$ cat src/rtl/vc_input_unit.sv
// Router input unit: one FWFT FIFO and IDLE/WAITING/ACTIVE FSM per virtual channel,
// XY route computation on header flits and round-robin selection toward the output stage.
module vc_input_unit #(
  parameter int NUM_VC      = 2,
  parameter int VC_DEPTH_W  = 2,
  parameter int FLIT_DATA_W = 8,
  parameter int FLIT_ID_W   = 2,
  parameter int COL_CORD    = 1,
  parameter int ROW_CORD    = 1,
  parameter int COL_ADDR_W  = 2,
  parameter int ROW_ADDR_W  = 2,
  parameter int HEADER_ID   = 0,
  parameter int TAIL_ID     = 3,
  localparam int FLIT_W     = FLIT_DATA_W + FLIT_ID_W,
  localparam int VC_ID_W    = (NUM_VC > 1) ? $clog2(NUM_VC) : 1,
  localparam int OUT_M      = 5
) (
  input  logic               clk_i,
  input  logic               rst_i,
  input  logic [FLIT_W-1:0]  data_i,
  input  logic [VC_ID_W-1:0] vc_id_i,
  input  logic               wr_en_i,
  output logic [NUM_VC-1:0]  credit_o,
  output logic               overflow_o,
  output logic               err_o,
  output logic [OUT_M-1:0]   oc_req_o,
  output logic [VC_ID_W-1:0] oc_vc_o,
  input  logic               oc_granted_i,
  output logic [FLIT_W-1:0]  oc_data_o,
  output logic               oc_data_vld_o,
  input  logic               oc_rdy_i
);

  localparam int DEPTH = 1 << VC_DEPTH_W;
  localparam logic [VC_DEPTH_W:0]   FULL_CNT = (VC_DEPTH_W + 1)'(DEPTH);
  localparam logic [FLIT_ID_W-1:0]  HDR_TYPE = FLIT_ID_W'(HEADER_ID);
  localparam logic [FLIT_ID_W-1:0]  TAIL_TYPE = FLIT_ID_W'(TAIL_ID);
  localparam logic [COL_ADDR_W-1:0] MY_COL = COL_ADDR_W'(COL_CORD);
  localparam logic [ROW_ADDR_W-1:0] MY_ROW = ROW_ADDR_W'(ROW_CORD);

  typedef enum logic [1:0] {IDLE, WAITING, ACTIVE} vc_state_t;

  logic [FLIT_W-1:0]     mem      [NUM_VC][DEPTH];
  logic [VC_DEPTH_W-1:0] rd_ptr   [NUM_VC];
  logic [VC_DEPTH_W-1:0] wr_ptr   [NUM_VC];
  logic [VC_DEPTH_W:0]   fill     [NUM_VC];
  vc_state_t             state    [NUM_VC];
  logic [OUT_M-1:0]      route    [NUM_VC];
  logic [FLIT_W-1:0]     head     [NUM_VC];
  logic [OUT_M-1:0]      head_route [NUM_VC];
  logic [VC_ID_W-1:0]    rr;
  logic                  overflow_q;

  logic [NUM_VC-1:0] empty, full, is_header, is_tail, eligible, discard, deq, wr_hit, accept;
  logic [VC_ID_W-1:0] sel;
  logic               sel_found, grant_fire, data_vld, xfer;

  // Bit order of the request vector: LOCAL, EAST, WEST, NORTH, SOUTH.
  function automatic logic [OUT_M-1:0] calc_route(input logic [FLIT_W-1:0] f);
    logic [COL_ADDR_W-1:0] col;
    logic [ROW_ADDR_W-1:0] row;
    col = f[ROW_ADDR_W +: COL_ADDR_W];
    row = f[ROW_ADDR_W-1:0];
    if (col > MY_COL)      return 5'b00010;
    else if (col < MY_COL) return 5'b00100;
    else if (row > MY_ROW) return 5'b10000;
    else if (row < MY_ROW) return 5'b01000;
    else                   return 5'b00001;
  endfunction

  always_comb begin
    for (int unsigned v = 0; v < NUM_VC; v++) begin
      head[v]       = mem[v][rd_ptr[v]];
      head_route[v] = calc_route(head[v]);
      empty[v]      = (fill[v] == '0);
      full[v]       = (fill[v] == FULL_CNT);
      is_header[v]  = (head[v][FLIT_W-1 -: FLIT_ID_W] == HDR_TYPE);
      is_tail[v]    = (head[v][FLIT_W-1 -: FLIT_ID_W] == TAIL_TYPE);
      eligible[v]   = (state[v] == WAITING) || ((state[v] == ACTIVE) && !empty[v]);
      discard[v]    = (state[v] == IDLE) && !empty[v] && !is_header[v];
      wr_hit[v]     = wr_en_i && (vc_id_i == VC_ID_W'(v));
    end
  end

  always_comb begin
    int unsigned idx;
    logic [VC_ID_W-1:0] cand;
    idx       = 0;
    cand      = '0;
    sel       = '0;
    sel_found = 1'b0;
    for (int unsigned i = 0; i < NUM_VC; i++) begin
      idx = 32'(rr) + i;
      if (idx >= 32'(NUM_VC)) idx = idx - 32'(NUM_VC);
      cand = VC_ID_W'(idx);
      if (!sel_found && eligible[cand]) begin
        sel_found = 1'b1;
        sel       = cand;
      end
    end
  end

  assign grant_fire = sel_found && (state[sel] == WAITING) && oc_granted_i;
  assign data_vld   = sel_found && (state[sel] == ACTIVE) && !empty[sel];
  assign xfer       = data_vld && oc_rdy_i;

  // A full FIFO still accepts a write when the same VC dequeues in that cycle.
  always_comb begin
    for (int unsigned v = 0; v < NUM_VC; v++) begin
      deq[v]    = discard[v] || (xfer && (sel == VC_ID_W'(v)));
      accept[v] = wr_hit[v] && (!full[v] || deq[v]);
    end
  end

  assign credit_o      = deq;
  assign err_o         = |discard;
  assign overflow_o    = overflow_q;
  assign oc_vc_o       = sel;
  assign oc_req_o      = (sel_found && (state[sel] == WAITING)) ? route[sel] : '0;
  assign oc_data_vld_o = data_vld;
  assign oc_data_o     = data_vld ? head[sel] : '0;

  always_ff @(posedge clk_i) begin
    for (int unsigned v = 0; v < NUM_VC; v++) begin
      if (accept[v]) mem[v][wr_ptr[v]] <= data_i;
    end
  end

  always_ff @(posedge clk_i or posedge rst_i) begin
    if (rst_i) begin
      rr         <= '0;
      overflow_q <= 1'b0;
      for (int unsigned v = 0; v < NUM_VC; v++) begin
        state[v]  <= IDLE;
        route[v]  <= '0;
        rd_ptr[v] <= '0;
        wr_ptr[v] <= '0;
        fill[v]   <= '0;
      end
    end else begin
      overflow_q <= |(wr_hit & ~accept);
      if (grant_fire || xfer)
        rr <= (32'(sel) + 32'd1 >= 32'(NUM_VC)) ? '0 : sel + 1'b1;
      for (int unsigned v = 0; v < NUM_VC; v++) begin
        if (accept[v]) wr_ptr[v] <= wr_ptr[v] + 1'b1;
        if (deq[v])    rd_ptr[v] <= rd_ptr[v] + 1'b1;
        if (accept[v] && !deq[v])      fill[v] <= fill[v] + 1'b1;
        else if (!accept[v] && deq[v]) fill[v] <= fill[v] - 1'b1;
        unique case (state[v])
          IDLE: begin
            if (!empty[v] && is_header[v]) begin
              state[v] <= WAITING;
              route[v] <= head_route[v];
            end
          end
          WAITING: begin
            if (grant_fire && (sel == VC_ID_W'(v))) state[v] <= ACTIVE;
          end
          ACTIVE: begin
            if (xfer && (sel == VC_ID_W'(v)) && is_tail[v]) state[v] <= IDLE;
          end
          default: state[v] <= IDLE;
        endcase
      end
    end
  end

endmodule

$ cat config.mk
export PLATFORM = asap7
export DESIGN_NAME = vc_input_unit
export DESIGN_NICKNAME = d
export VERILOG_FILES = /design/src/rtl/vc_input_unit.sv
export SDC_FILE = /design/constraint.sdc
export NUM_CORES = 1
export LEC_CHECK = 0
export ABC_AREA = 1
export BUFFER_PORTS_ARGS = -buffer_cell BUFx2_ASAP7_75t_R
export CORE_MARGIN = 1
export CORE_UTILIZATION = 45
export CORNER = BC
export CTS_CLUSTER_SIZE = 20
export DETAILED_ROUTE_END_ITERATION = 8
export GPL_TIMING_DRIVEN = 0
export PLACE_DENSITY_LB_ADDON = 0.3
export SYNTH_ARGS = -nofsm -noshare
export SYNTH_HDL_FRONTEND = slang
export SYNTH_SLANG_ARGS = --single-unit
$ cat constraint.sdc
# times in ps, capacitances in fF
create_clock -name clk_i -period 390 [get_ports clk_i]
set_clock_uncertainty 15 [all_clocks]
set_input_delay 58.5 -clock clk_i [delete_from_list [all_inputs] [get_ports clk_i]]
set_output_delay 58.5 -clock clk_i [all_outputs]
set_load 3 [all_outputs]
Word-level counts from Yosys, hierarchy flattened --
Memory sizes are Yosys's and may differ from the RTL's. Cells that the tools add are included.
Storage, ports and cells: logic and storage cells 197, bits in registers 30, output and inout port bits 21, memories 1, bits in writable memories 80
Memory list:
- mem | depth 2, width 40, read ports 2, clocked after Yosys merged registers in 0, write ports 1, RTL line 43 | logic [FLIT_W-1:0] mem [NUM_VC][DEPTH];
Cells by class: equal/unequal tests 16, magnitude comparators 21, muxes and demuxes 61, bitwise operators 9, $add $sub $neg 13, reductions and logical operators 64
Operators by type and width (count):
- $mux 40 | 4
- $mux 10 | 10
- $mux 5 | 10
- $bmux 10 s2 | 2
- $demux 10 s2 | 2
- $reduce_or 40->1 | 1
- $logic_and 1x1->1 | 30
- $mux 2 | 9
- $mux 1 | 16
- $ge 3x3->1 const B | 4
- $logic_not 1->1 | 12
- $mux 3 | 4
- $ne 2x1->1 const B | 6
- $not 2->3 | 4
- $pmux 2 s3 | 2
- $eq 2x2->1 const B | 5
- $add 2x1->2 const B | 4
- $gt 2x1->1 const B | 4
- $logic_not 2->1 | 4
- $lt 2x1->1 const B | 4
- $mux 4 | 2
- $logic_or 1x1->1 | 7
- $add 3x1->3 const B | 2
- $eq 2x1->1 const B | 3
- other kinds (18) | 33

Logic depth before layout (Yosys ltp) --
Gate-level depths: netlist of run 1.
depth in word-level cells 26, mapped depth 15, mapped depth without buffers 14

Worst setup path after synthesis of run 1 --
No wires, ideal clock.
kind register to register, start register fill[0] (netlist bit), end memory mem[0][21] (netlist bit), library setup time 15.3 ps, stages on the path, launching flop included 15, setup slack 89.2 ps, data arrival time 270.5 ps, buffers on the path 1, cell sequence DFFASRHQNx1 NAND2x2 NOR2x1 OAI21x1 OAI21x1 NAND2x1 AOI21x1 NAND2x2 OAI21x1 NOR2x2 NOR2x2 NAND2x2 BUFx12f NOR2x2 NOR2x2
On the way: elaborated cells on any way between the ends 45, those cells by class eq/ne: 2; mux: 19; bitwise: 2; reduce/logical: 22
RTL lines:
- from (decl) | RTL line 46 | logic [VC_DEPTH_W:0] fill [NUM_VC];
- from (signal, indexed assignment) | RTL line 147 | if (accept[v] && !deq[v]) fill[v] <= fill[v] + 1'b1;
- from (signal, indexed assignment) | RTL line 148 | else if (!accept[v] && deq[v]) fill[v] <= fill[v] - 1'b1;
- $logic_not 3->1 * | RTL line 75 | empty[v] = (fill[v] == '0);
- $logic_not 1->1 | RTL line 79 | eligible[v] = (state[v] == WAITING) || ((state[v] == ACTIVE) && !empty[v]);
- $logic_and 1x1->1 | RTL line 79
- $logic_or 1x1->1 | RTL line 79
- $mux 1 (implied by the code) (2 in a row) | RTL line 96 | if (!sel_found && eligible[cand]) begin
- $mux 1 | RTL line 96
- $logic_not 1->1 | RTL line 96
- $logic_and 1x1->1 | RTL line 96
- [... 9 more ...]
- $logic_and 1x1->1 * | RTL line 110 | deq[v] = discard[v] || (xfer && (sel == VC_ID_W'(v)));
- $logic_or 1x1->1 * | RTL line 110
- via credit_o[0] | RTL line 23 | output logic [NUM_VC-1:0] credit_o,
- $logic_or 1x1->1 * | RTL line 111 | accept[v] = wr_hit[v] && (!full[v] || deq[v]);
- $logic_and 1x1->1 * | RTL line 111
- $mux 1 * | RTL line 125 | if (accept[v]) mem[v][wr_ptr[v]] <= data_i;
- $mux 40 (implied by the code) * | RTL line 125
- $mux 40 (no source line) *
- to (decl) | RTL line 43
The timed path passes the listed nets; every way through them passes the cells marked *. The select of a mux whose other input is x is not followed.

Worst setup path in the final report of run 1 --
start register fill[1] (netlist bit), end output port oc_data_o[2]
On the way: longest elaborated chain between the ends 18, elaborated cells on any way between the ends 28, those cells by class eq/ne: 1; mux: 17; bitwise: 1; reduce/logical: 9
RTL lines:
- $logic_not 3->1 * | RTL line 75
- $logic_not 1->1 | RTL line 79
- $logic_and 1x1->1 | RTL line 79
- $logic_or 1x1->1 | RTL line 79
- $mux 1 (implied by the code) (2 in a row) | RTL line 96
- $mux 1 | RTL line 96
- $logic_not 1->1 | RTL line 96
- $logic_and 1x1->1 | RTL line 96
- $mux 1 | RTL line 96
- $not 1->2 (implied by the code) | RTL line 104, 121
- $mux 2 (implied by the code) (3 in a row) | RTL line 104 | assign data_vld = sel_found && (state[sel] == ACTIVE) && !empty[sel];
- $eq 2x2->1 | RTL line 104
- $logic_and 1x1->1 (2 in a row) | RTL line 104
- $mux 10 * | RTL line 121 | assign oc_data_o = data_vld ? head[sel] : '0;
- to (decl) | RTL line 29 | output logic [FLIT_W-1:0] oc_data_o,
Mark *: on every way between the ends. The rest lies on a longest branch, timed or not. The select of a mux whose other input is x is not followed.

==> results.ini, run 1 <==
[clock_tree]
hold_buffers = 0
cts-resized-gates = 0
clock_latency_ps = 52
htreeDepth = 3
cts_buffers = 9
cts_setup_buffers = 0
cts_tree = built
path_clk_slew_ps = 27
cts_buffer_depth = 2
clock-sinks = 110
clockRootBuffer = BUFx4

[sta]
setup_violations = 0
layout_setup_ws_ps = 21.99
max_freq_ghz = 2.717
hold_violations = 0
maxSlewHeadroom_pct = 40.20
min_period_ps = 368.0
worst_pin_slew_ps = 191.4
rsz0062_at_grt = false
fin_tns_setup_ps = 0
final_max_slew_viol_count = 0
finalCritPeriodShare_pct = 94.36

[detailed_routing]
vias = 6137
drc_errors = 0
drt-vias-per-instance = 6.426
antenna_left = 0
wl_per_cell_um = 1.908
first_pass_iters = 3
drt_iter0_drc = 93
totalWireLength_mm = 1.822

[worst_setup_path]
cp.required_ps = 317
critPathKind = flop to output port
start_kind = flop
crit_chain = NAND2x2, NOR2x1, OAI21x1, OAI21x1, BUFx2, BUFx2, AO21x1, AND2x2, BUFx2
cpPeakStageDelay_ps = 58
endpoint_kind = output port
arrival_ps = 295
cp_max_fo = 10
slowest_stage = DFFASRHQNx1
critPathMostFrequentCell = BUFx2

[global_route]
use_m3_pct = 15.43
gr-usage-m4_pct = 2.522
grt_pass1_wl_mm = 2.872
grt_util_m2_pct = 20.79
grt_pass1_vias = 5612
grt_max_degree = 31
track_usage_pct = 8.182
gr-total-overflow = 0
grt_busiest_layer = M2

[cells_and_area]
layout_commonest_cell = NOR2x1
diodes = 0
design_area_um2 = 105.2
mostFrequentLayoutCells = NOR2x1, INVx1, AO21x1, AOI21x1, DFFHQNx1
drive_above_1_share_pct = 24.03
nets = 860
syn2layout_area_growth_pct = 9.049

[outcome]
status = finished clean

[logic_synthesis]
yosys_warnings = 1
synth_cell_types = 31
yosys.area.top_type_share_pct = 24.17
synth_top_area_cell = DFFHQNx1
seq_area_frac_synth_pct = 35.96
synth_area_um2 = 96.51
netlist_instances = 778
syn_area_per_cell_um2 = 0.1240
synth_area_leaders = DFFHQNx1, NOR2x1, DFFASRHQNx1
synth-seq-cells = 110

[floorplanning]
placementRows = 53
die-area_um2 = 277.0
start_util_pct = 46.25
coreArea_um2 = 208.6
die_h_um = 16.64
io_pins = 37
die_w_um = 16.64

[placement]
place_area_um2 = 102.8
portBuffers = 26
place.gp.congestion = 0.5546
dpl.hpwl_mm = 1.369
place_ws_ps = 62.87

[power_and_ir_drop]
finalPower_mw = 3.050
p_leak_nw = 54.94
power_density_mw_per_mm2 = 28990
ir_worst_vdd_mv = 6.984

[flow_run]
maxCapViolations = 0

[min_path]
hold_class = input pin to flop

synthesized netlist by cell type:
| cell | count |
|---|---|
| AO21x1 | 87 |
| INVx3 | 2 |
| AND2x2 | 30 |
| DFFASRHQNx1 | 30 |
| XOR2x2 | 10 |
| NAND2x2 | 11 |
| AO32x1 | 1 |
| BUFx6f | 3 |
| TIEHIx1 | 1 |
| NOR3x1 | 1 |
| AO22x1 | 1 |
| INVx1 | 105 |
| OR2x2 | 4 |
| OA211x2 | 1 |
| AOI21x1 | 82 |
| BUFx2 | 32 |
| OA21x2 | 14 |
| NAND3x1 | 16 |
| DFFHQNx1 | 80 |
| AND4x1 | 2 |
| OR4x1 | 1 |
| NOR2x2 | 33 |
| NAND2x1 | 26 |
| AND3x1 | 9 |
| OA22x2 | 5 |
| BUFx12f | 1 |
| BUFx3 | 9 |
| NOR2x1 | 150 |
| INVx2 | 7 |
| OAI22x1 | 3 |
| OAI21x1 | 21 |
flip-flops by register name, summed over array words and instances, names as in the netlist:
signal	flops
route	10
rr	1
overflow_o	1
fill	6
mem	80
wr_ptr	4
state	4
rd_ptr	4
kinds of logic after synthesis:
family                    count (synthesis)  synth area share (%)
DFF                                     110                 35.96
xor gates and xnor gates                 10                 1.662
buffers and inverters                   159                 9.291
other                                     1               0.04532
AOI/OAI and AO/OA                       215                 23.40
and+or+nand+nor                         283                 29.64
metrics by stage:
| stage | instances | hold slack, ps | utilization [%] |
|---|---|---|---|
| after floorplan | 807 | 24.35 | - |
| after global placement | 939 | 25.62 | 49.25 |
| after detailed placement | 939 | 25.44 | 49.25 |
| after CTS | 955 | 15.11 | 50.44 |
| after global routing | 955 | 12.70 | 50.44 |
| final | 955 | 15.72 | 50.44 |
worst max-delay path, delay by kind of cell, from the launching register on:
kind	cells	cell delay, ps
flops	1	58
simple gates	3	46
buf+inv	3	80
compound gates	3	54
final cells by class:
cell class,count,area [µm²]
Fill cell,1143,103.4
Multi-Input combinational cell,508,52.79
Sequential cell,110,34.70
Inverter,114,5.147
Buffer,45,3.820
Tap cell,106,3.091
Timing Repair Buffer,26,1.895
Clock buffer,13,1.706
Tie cell,30,1.312
Clock inverter,3,0.7727
path summary, 6_finish.rpt:
kind / start / end / slack (ps) / cells after the start
worst min register to register: route[7] / route[7] / 26 / 1
min in group asynchronous: rst_i / fill[3] / 37 / 2
worst min-delay path: data_i[7] / mem[0][67] / 16 / 3
worst max-delay path: fill[1] / oc_data_o[2] / 22 / 9
worst max register to register: fill[3] / mem[0][15] / 60 / 13
max in group asynchronous: rst_i / fill[2] / 290 / 2
per-layer routing:
layer / up-vias / part of all wire (%) / wire length, µm
M3: 238 / 46 / 841
M7: - / 0 / 0
M4: 15 / 7.7 / 140
M2: 3346 / 45 / 821
M5: 0 / 0.99 / 18
M1: 2538 / - / -
M6: 0 / 0 / 0
report_power, final:
part	total (mW)	switching, mW	internal (mW)
logic	1.84	1.08	0.758
registers	0.944	0.141	0.803
clock network	0.269	0.153	0.116
(Power assumes the default switching activity.)
==> inputs of run 2 (changes only) <==
--- a/config.mk
+++ b/config.mk
@@ -8,12 +8,13 @@
 export ABC_AREA = 1
 export BUFFER_PORTS_ARGS = -buffer_cell BUFx2_ASAP7_75t_R
 export CORE_MARGIN = 1
-export CORE_UTILIZATION = 45
+export CORE_UTILIZATION = 49
 export CORNER = BC
 export CTS_CLUSTER_SIZE = 20
 export DETAILED_ROUTE_END_ITERATION = 8
 export GPL_TIMING_DRIVEN = 0
 export PLACE_DENSITY_LB_ADDON = 0.3
+export SLEW_MARGIN = 20
 export SYNTH_ARGS = -nofsm -noshare
 export SYNTH_HDL_FRONTEND = slang
 export SYNTH_SLANG_ARGS = --single-unit
==> constraint.sdc (replaced) <==
# times in ps, capacitances in fF
create_clock -name clk_i -period 480 [get_ports clk_i]
set_clock_uncertainty 15 [all_clocks]
set_input_delay 72 -clock clk_i [delete_from_list [all_inputs] [get_ports clk_i]]
set_output_delay 72 -clock clk_i [all_outputs]
set_load 3 [all_outputs]
==> run 2 against run 1 <==
Non-clock buffer count unchanged. Critical path type unchanged. Die area decreased by 7.2%. Highest routed layer unchanged. Cell area decreased by 0.66%. Sequential cell count unchanged. Critical path depth unchanged.
==> results.ini, run 2 (same netlist as run 1, synthesis figures left out) <==
[outcome]
status = finished clean

[worst_setup_path]
cpLargestDelayFamily = buffers and inverters
rr_worst_depth = 13
arrival_ps = 293
cp.required_ps = 393
critical_path_buf_inv_count = 3
crit_chain = NAND2x2, NOR2x1, OAI21x1, OAI21x1, BUFx2, BUFx2, AO21x1, AND2x2, BUFx2
cp_max_fo = 10
endpoint_kind = output port
start_kind = flop
critPathKind = flop to output port
cpPeakStageDelay_ps = 57
reg2reg_to = mem[0][14]
r2r-start = fill[0]
critPathMostFrequentCell = BUFx2
reg2reg_slack_ps = 149
slowest_stage = DFFASRHQNx1

[cells_and_area]
layout_commonest_cell = NOR2x1
syn2layout_area_growth_pct = 8.325
drive_above_1_share_pct = 24.03
final_cells = 951
design_area_um2 = 104.5
largest_register_ffs = 80
fin_util_pct = 54.28
mostFrequentLayoutCells = NOR2x1, INVx1, AO21x1, AOI21x1, DFFHQNx1
nets = 860
diodes = 0

[floorplanning]
die-area_um2 = 257.1
io_pins = 37
start_util_pct = 50.11
die_w_um = 16.03
coreArea_um2 = 192.6
placementRows = 51
die_h_um = 16.03

[placement]
dpl.hpwl_mm = 1.370
place_area_um2 = 102.6
portBuffers = 26
post-place-cells = 935
place.gp.congestion = 0.5611
place_ws_ps = 150.0

[detailed_routing]
vias = 6191
drt-vias-per-instance = 6.510
drt-m2-wl_um = 739
totalWireLength_mm = 1.762
wl_m3_um = 861
drc_errors = 0
wl_per_cell_um = 1.853
drt_iter0_drc = 157
antenna_left = 0
first_pass_iters = 3
m4WireLength_um = 137

[flow_run]
maxCapViolations = 0

[min_path]
worst_hold_startpoint = route[7]
hold_depth = 1
hold_end = route[7]
hold_class = flop to flop

[power_and_ir_drop]
power_density_mw_per_mm2 = 23570
finalPower_mw = 2.464
ir_worst_vdd_mv = 5.428
p_leak_nw = 54.78

[clock_tree]
clock-sinks = 110
cts_buffers = 9
cts-resized-gates = 0
cts_tree = built
hold_buffers = 0
cts_setup_buffers = 0
clockRootBuffer = BUFx4
cts_buffer_depth = 2
clock_latency_ps = 50
htreeDepth = 3
path_clk_slew_ps = 23

[sta]
max_freq_ghz = 2.633
min_period_ps = 379.8
maxSlewHeadroom_pct = 40.24
fin_tns_setup_ps = 0
final_max_slew_viol_count = 0
layout_setup_ws_ps = 100.2
finalCritPeriodShare_pct = 79.12
rsz0062_at_grt = false
setup_violations = 0
worst_pin_slew_ps = 191.2
whs_ps = 26.00
hold_violations = 0

[global_route]
grt_pass1_vias = 5776
gr-total-overflow = 0
track_usage_pct = 8.471
grt_max_degree = 31
grt_pass1_wl_mm = 2.803

==> run 2: cell count changes in the layout (fill, tap and decap cells not counted), sizes merged <==
cell     delta
BUF         -1
CKINVDC     -2
INV         +3
==> run 2: layout make-up <==
cell class / instances / area (µm²)
flip-flops and latches: 110 / 34.70
tie cells: 30 / 1.312
inverters: 114 / 5.147
clock buffers: 12 / 1.545
clock inverters: 4 / 0.3499
fillers: 1087 / 88.05
repair buffers: 26 / 1.895
multi-input cells: 508 / 52.79
plain buffers: 45 / 3.820
well taps: 102 / 2.974
==> run 2: worst max path at each step <==
stage / cells after the start / slack [ps] / from / end
after global routing: 9 / 87 / fill[0] / oc_data_o[9]
after floorplan: 14 / 179 / fill[0] / mem[0][21]
after detailed placement: 14 / 150 / fill[0] / mem[0][27]
final: 9 / 100 / fill[0] / oc_data_o[2]
after CTS: 9 / 99 / fill[0] / oc_data_o[2]
after global placement: 14 / 152 / fill[0] / mem[0][26]
==> run 2: worst reg2reg max path, stage delays in order (launching register included) <==
cell and delay, ps:
DFFASRHQNx1 57, NAND2x2 19, NOR2x1 14, OAI21x1 18, OAI21x1 16, NAND2x1 12, AOI21x1 18, NAND2x2 17
OAI21x1 24, NOR2x2 17, NOR2x2 24, NAND2x2 44, NOR2x1 21, NOR2x1 9
==> run 2: power breakdown <==
group          total, mW  internal (mW)  switching, mW
Combinational       1.49          0.616          0.874
Clock              0.207         0.0862          0.121
Sequential         0.767          0.652          0.115
Total               2.46           1.35           1.11
==> run 2: per-layer routing <==
layer	track usage (%)	share of wire [%]
M2	20.24	42
M3	17.14	49
M4	1.830	7.8
M5	1.962	1.3
M6	0	0
M7	0	0
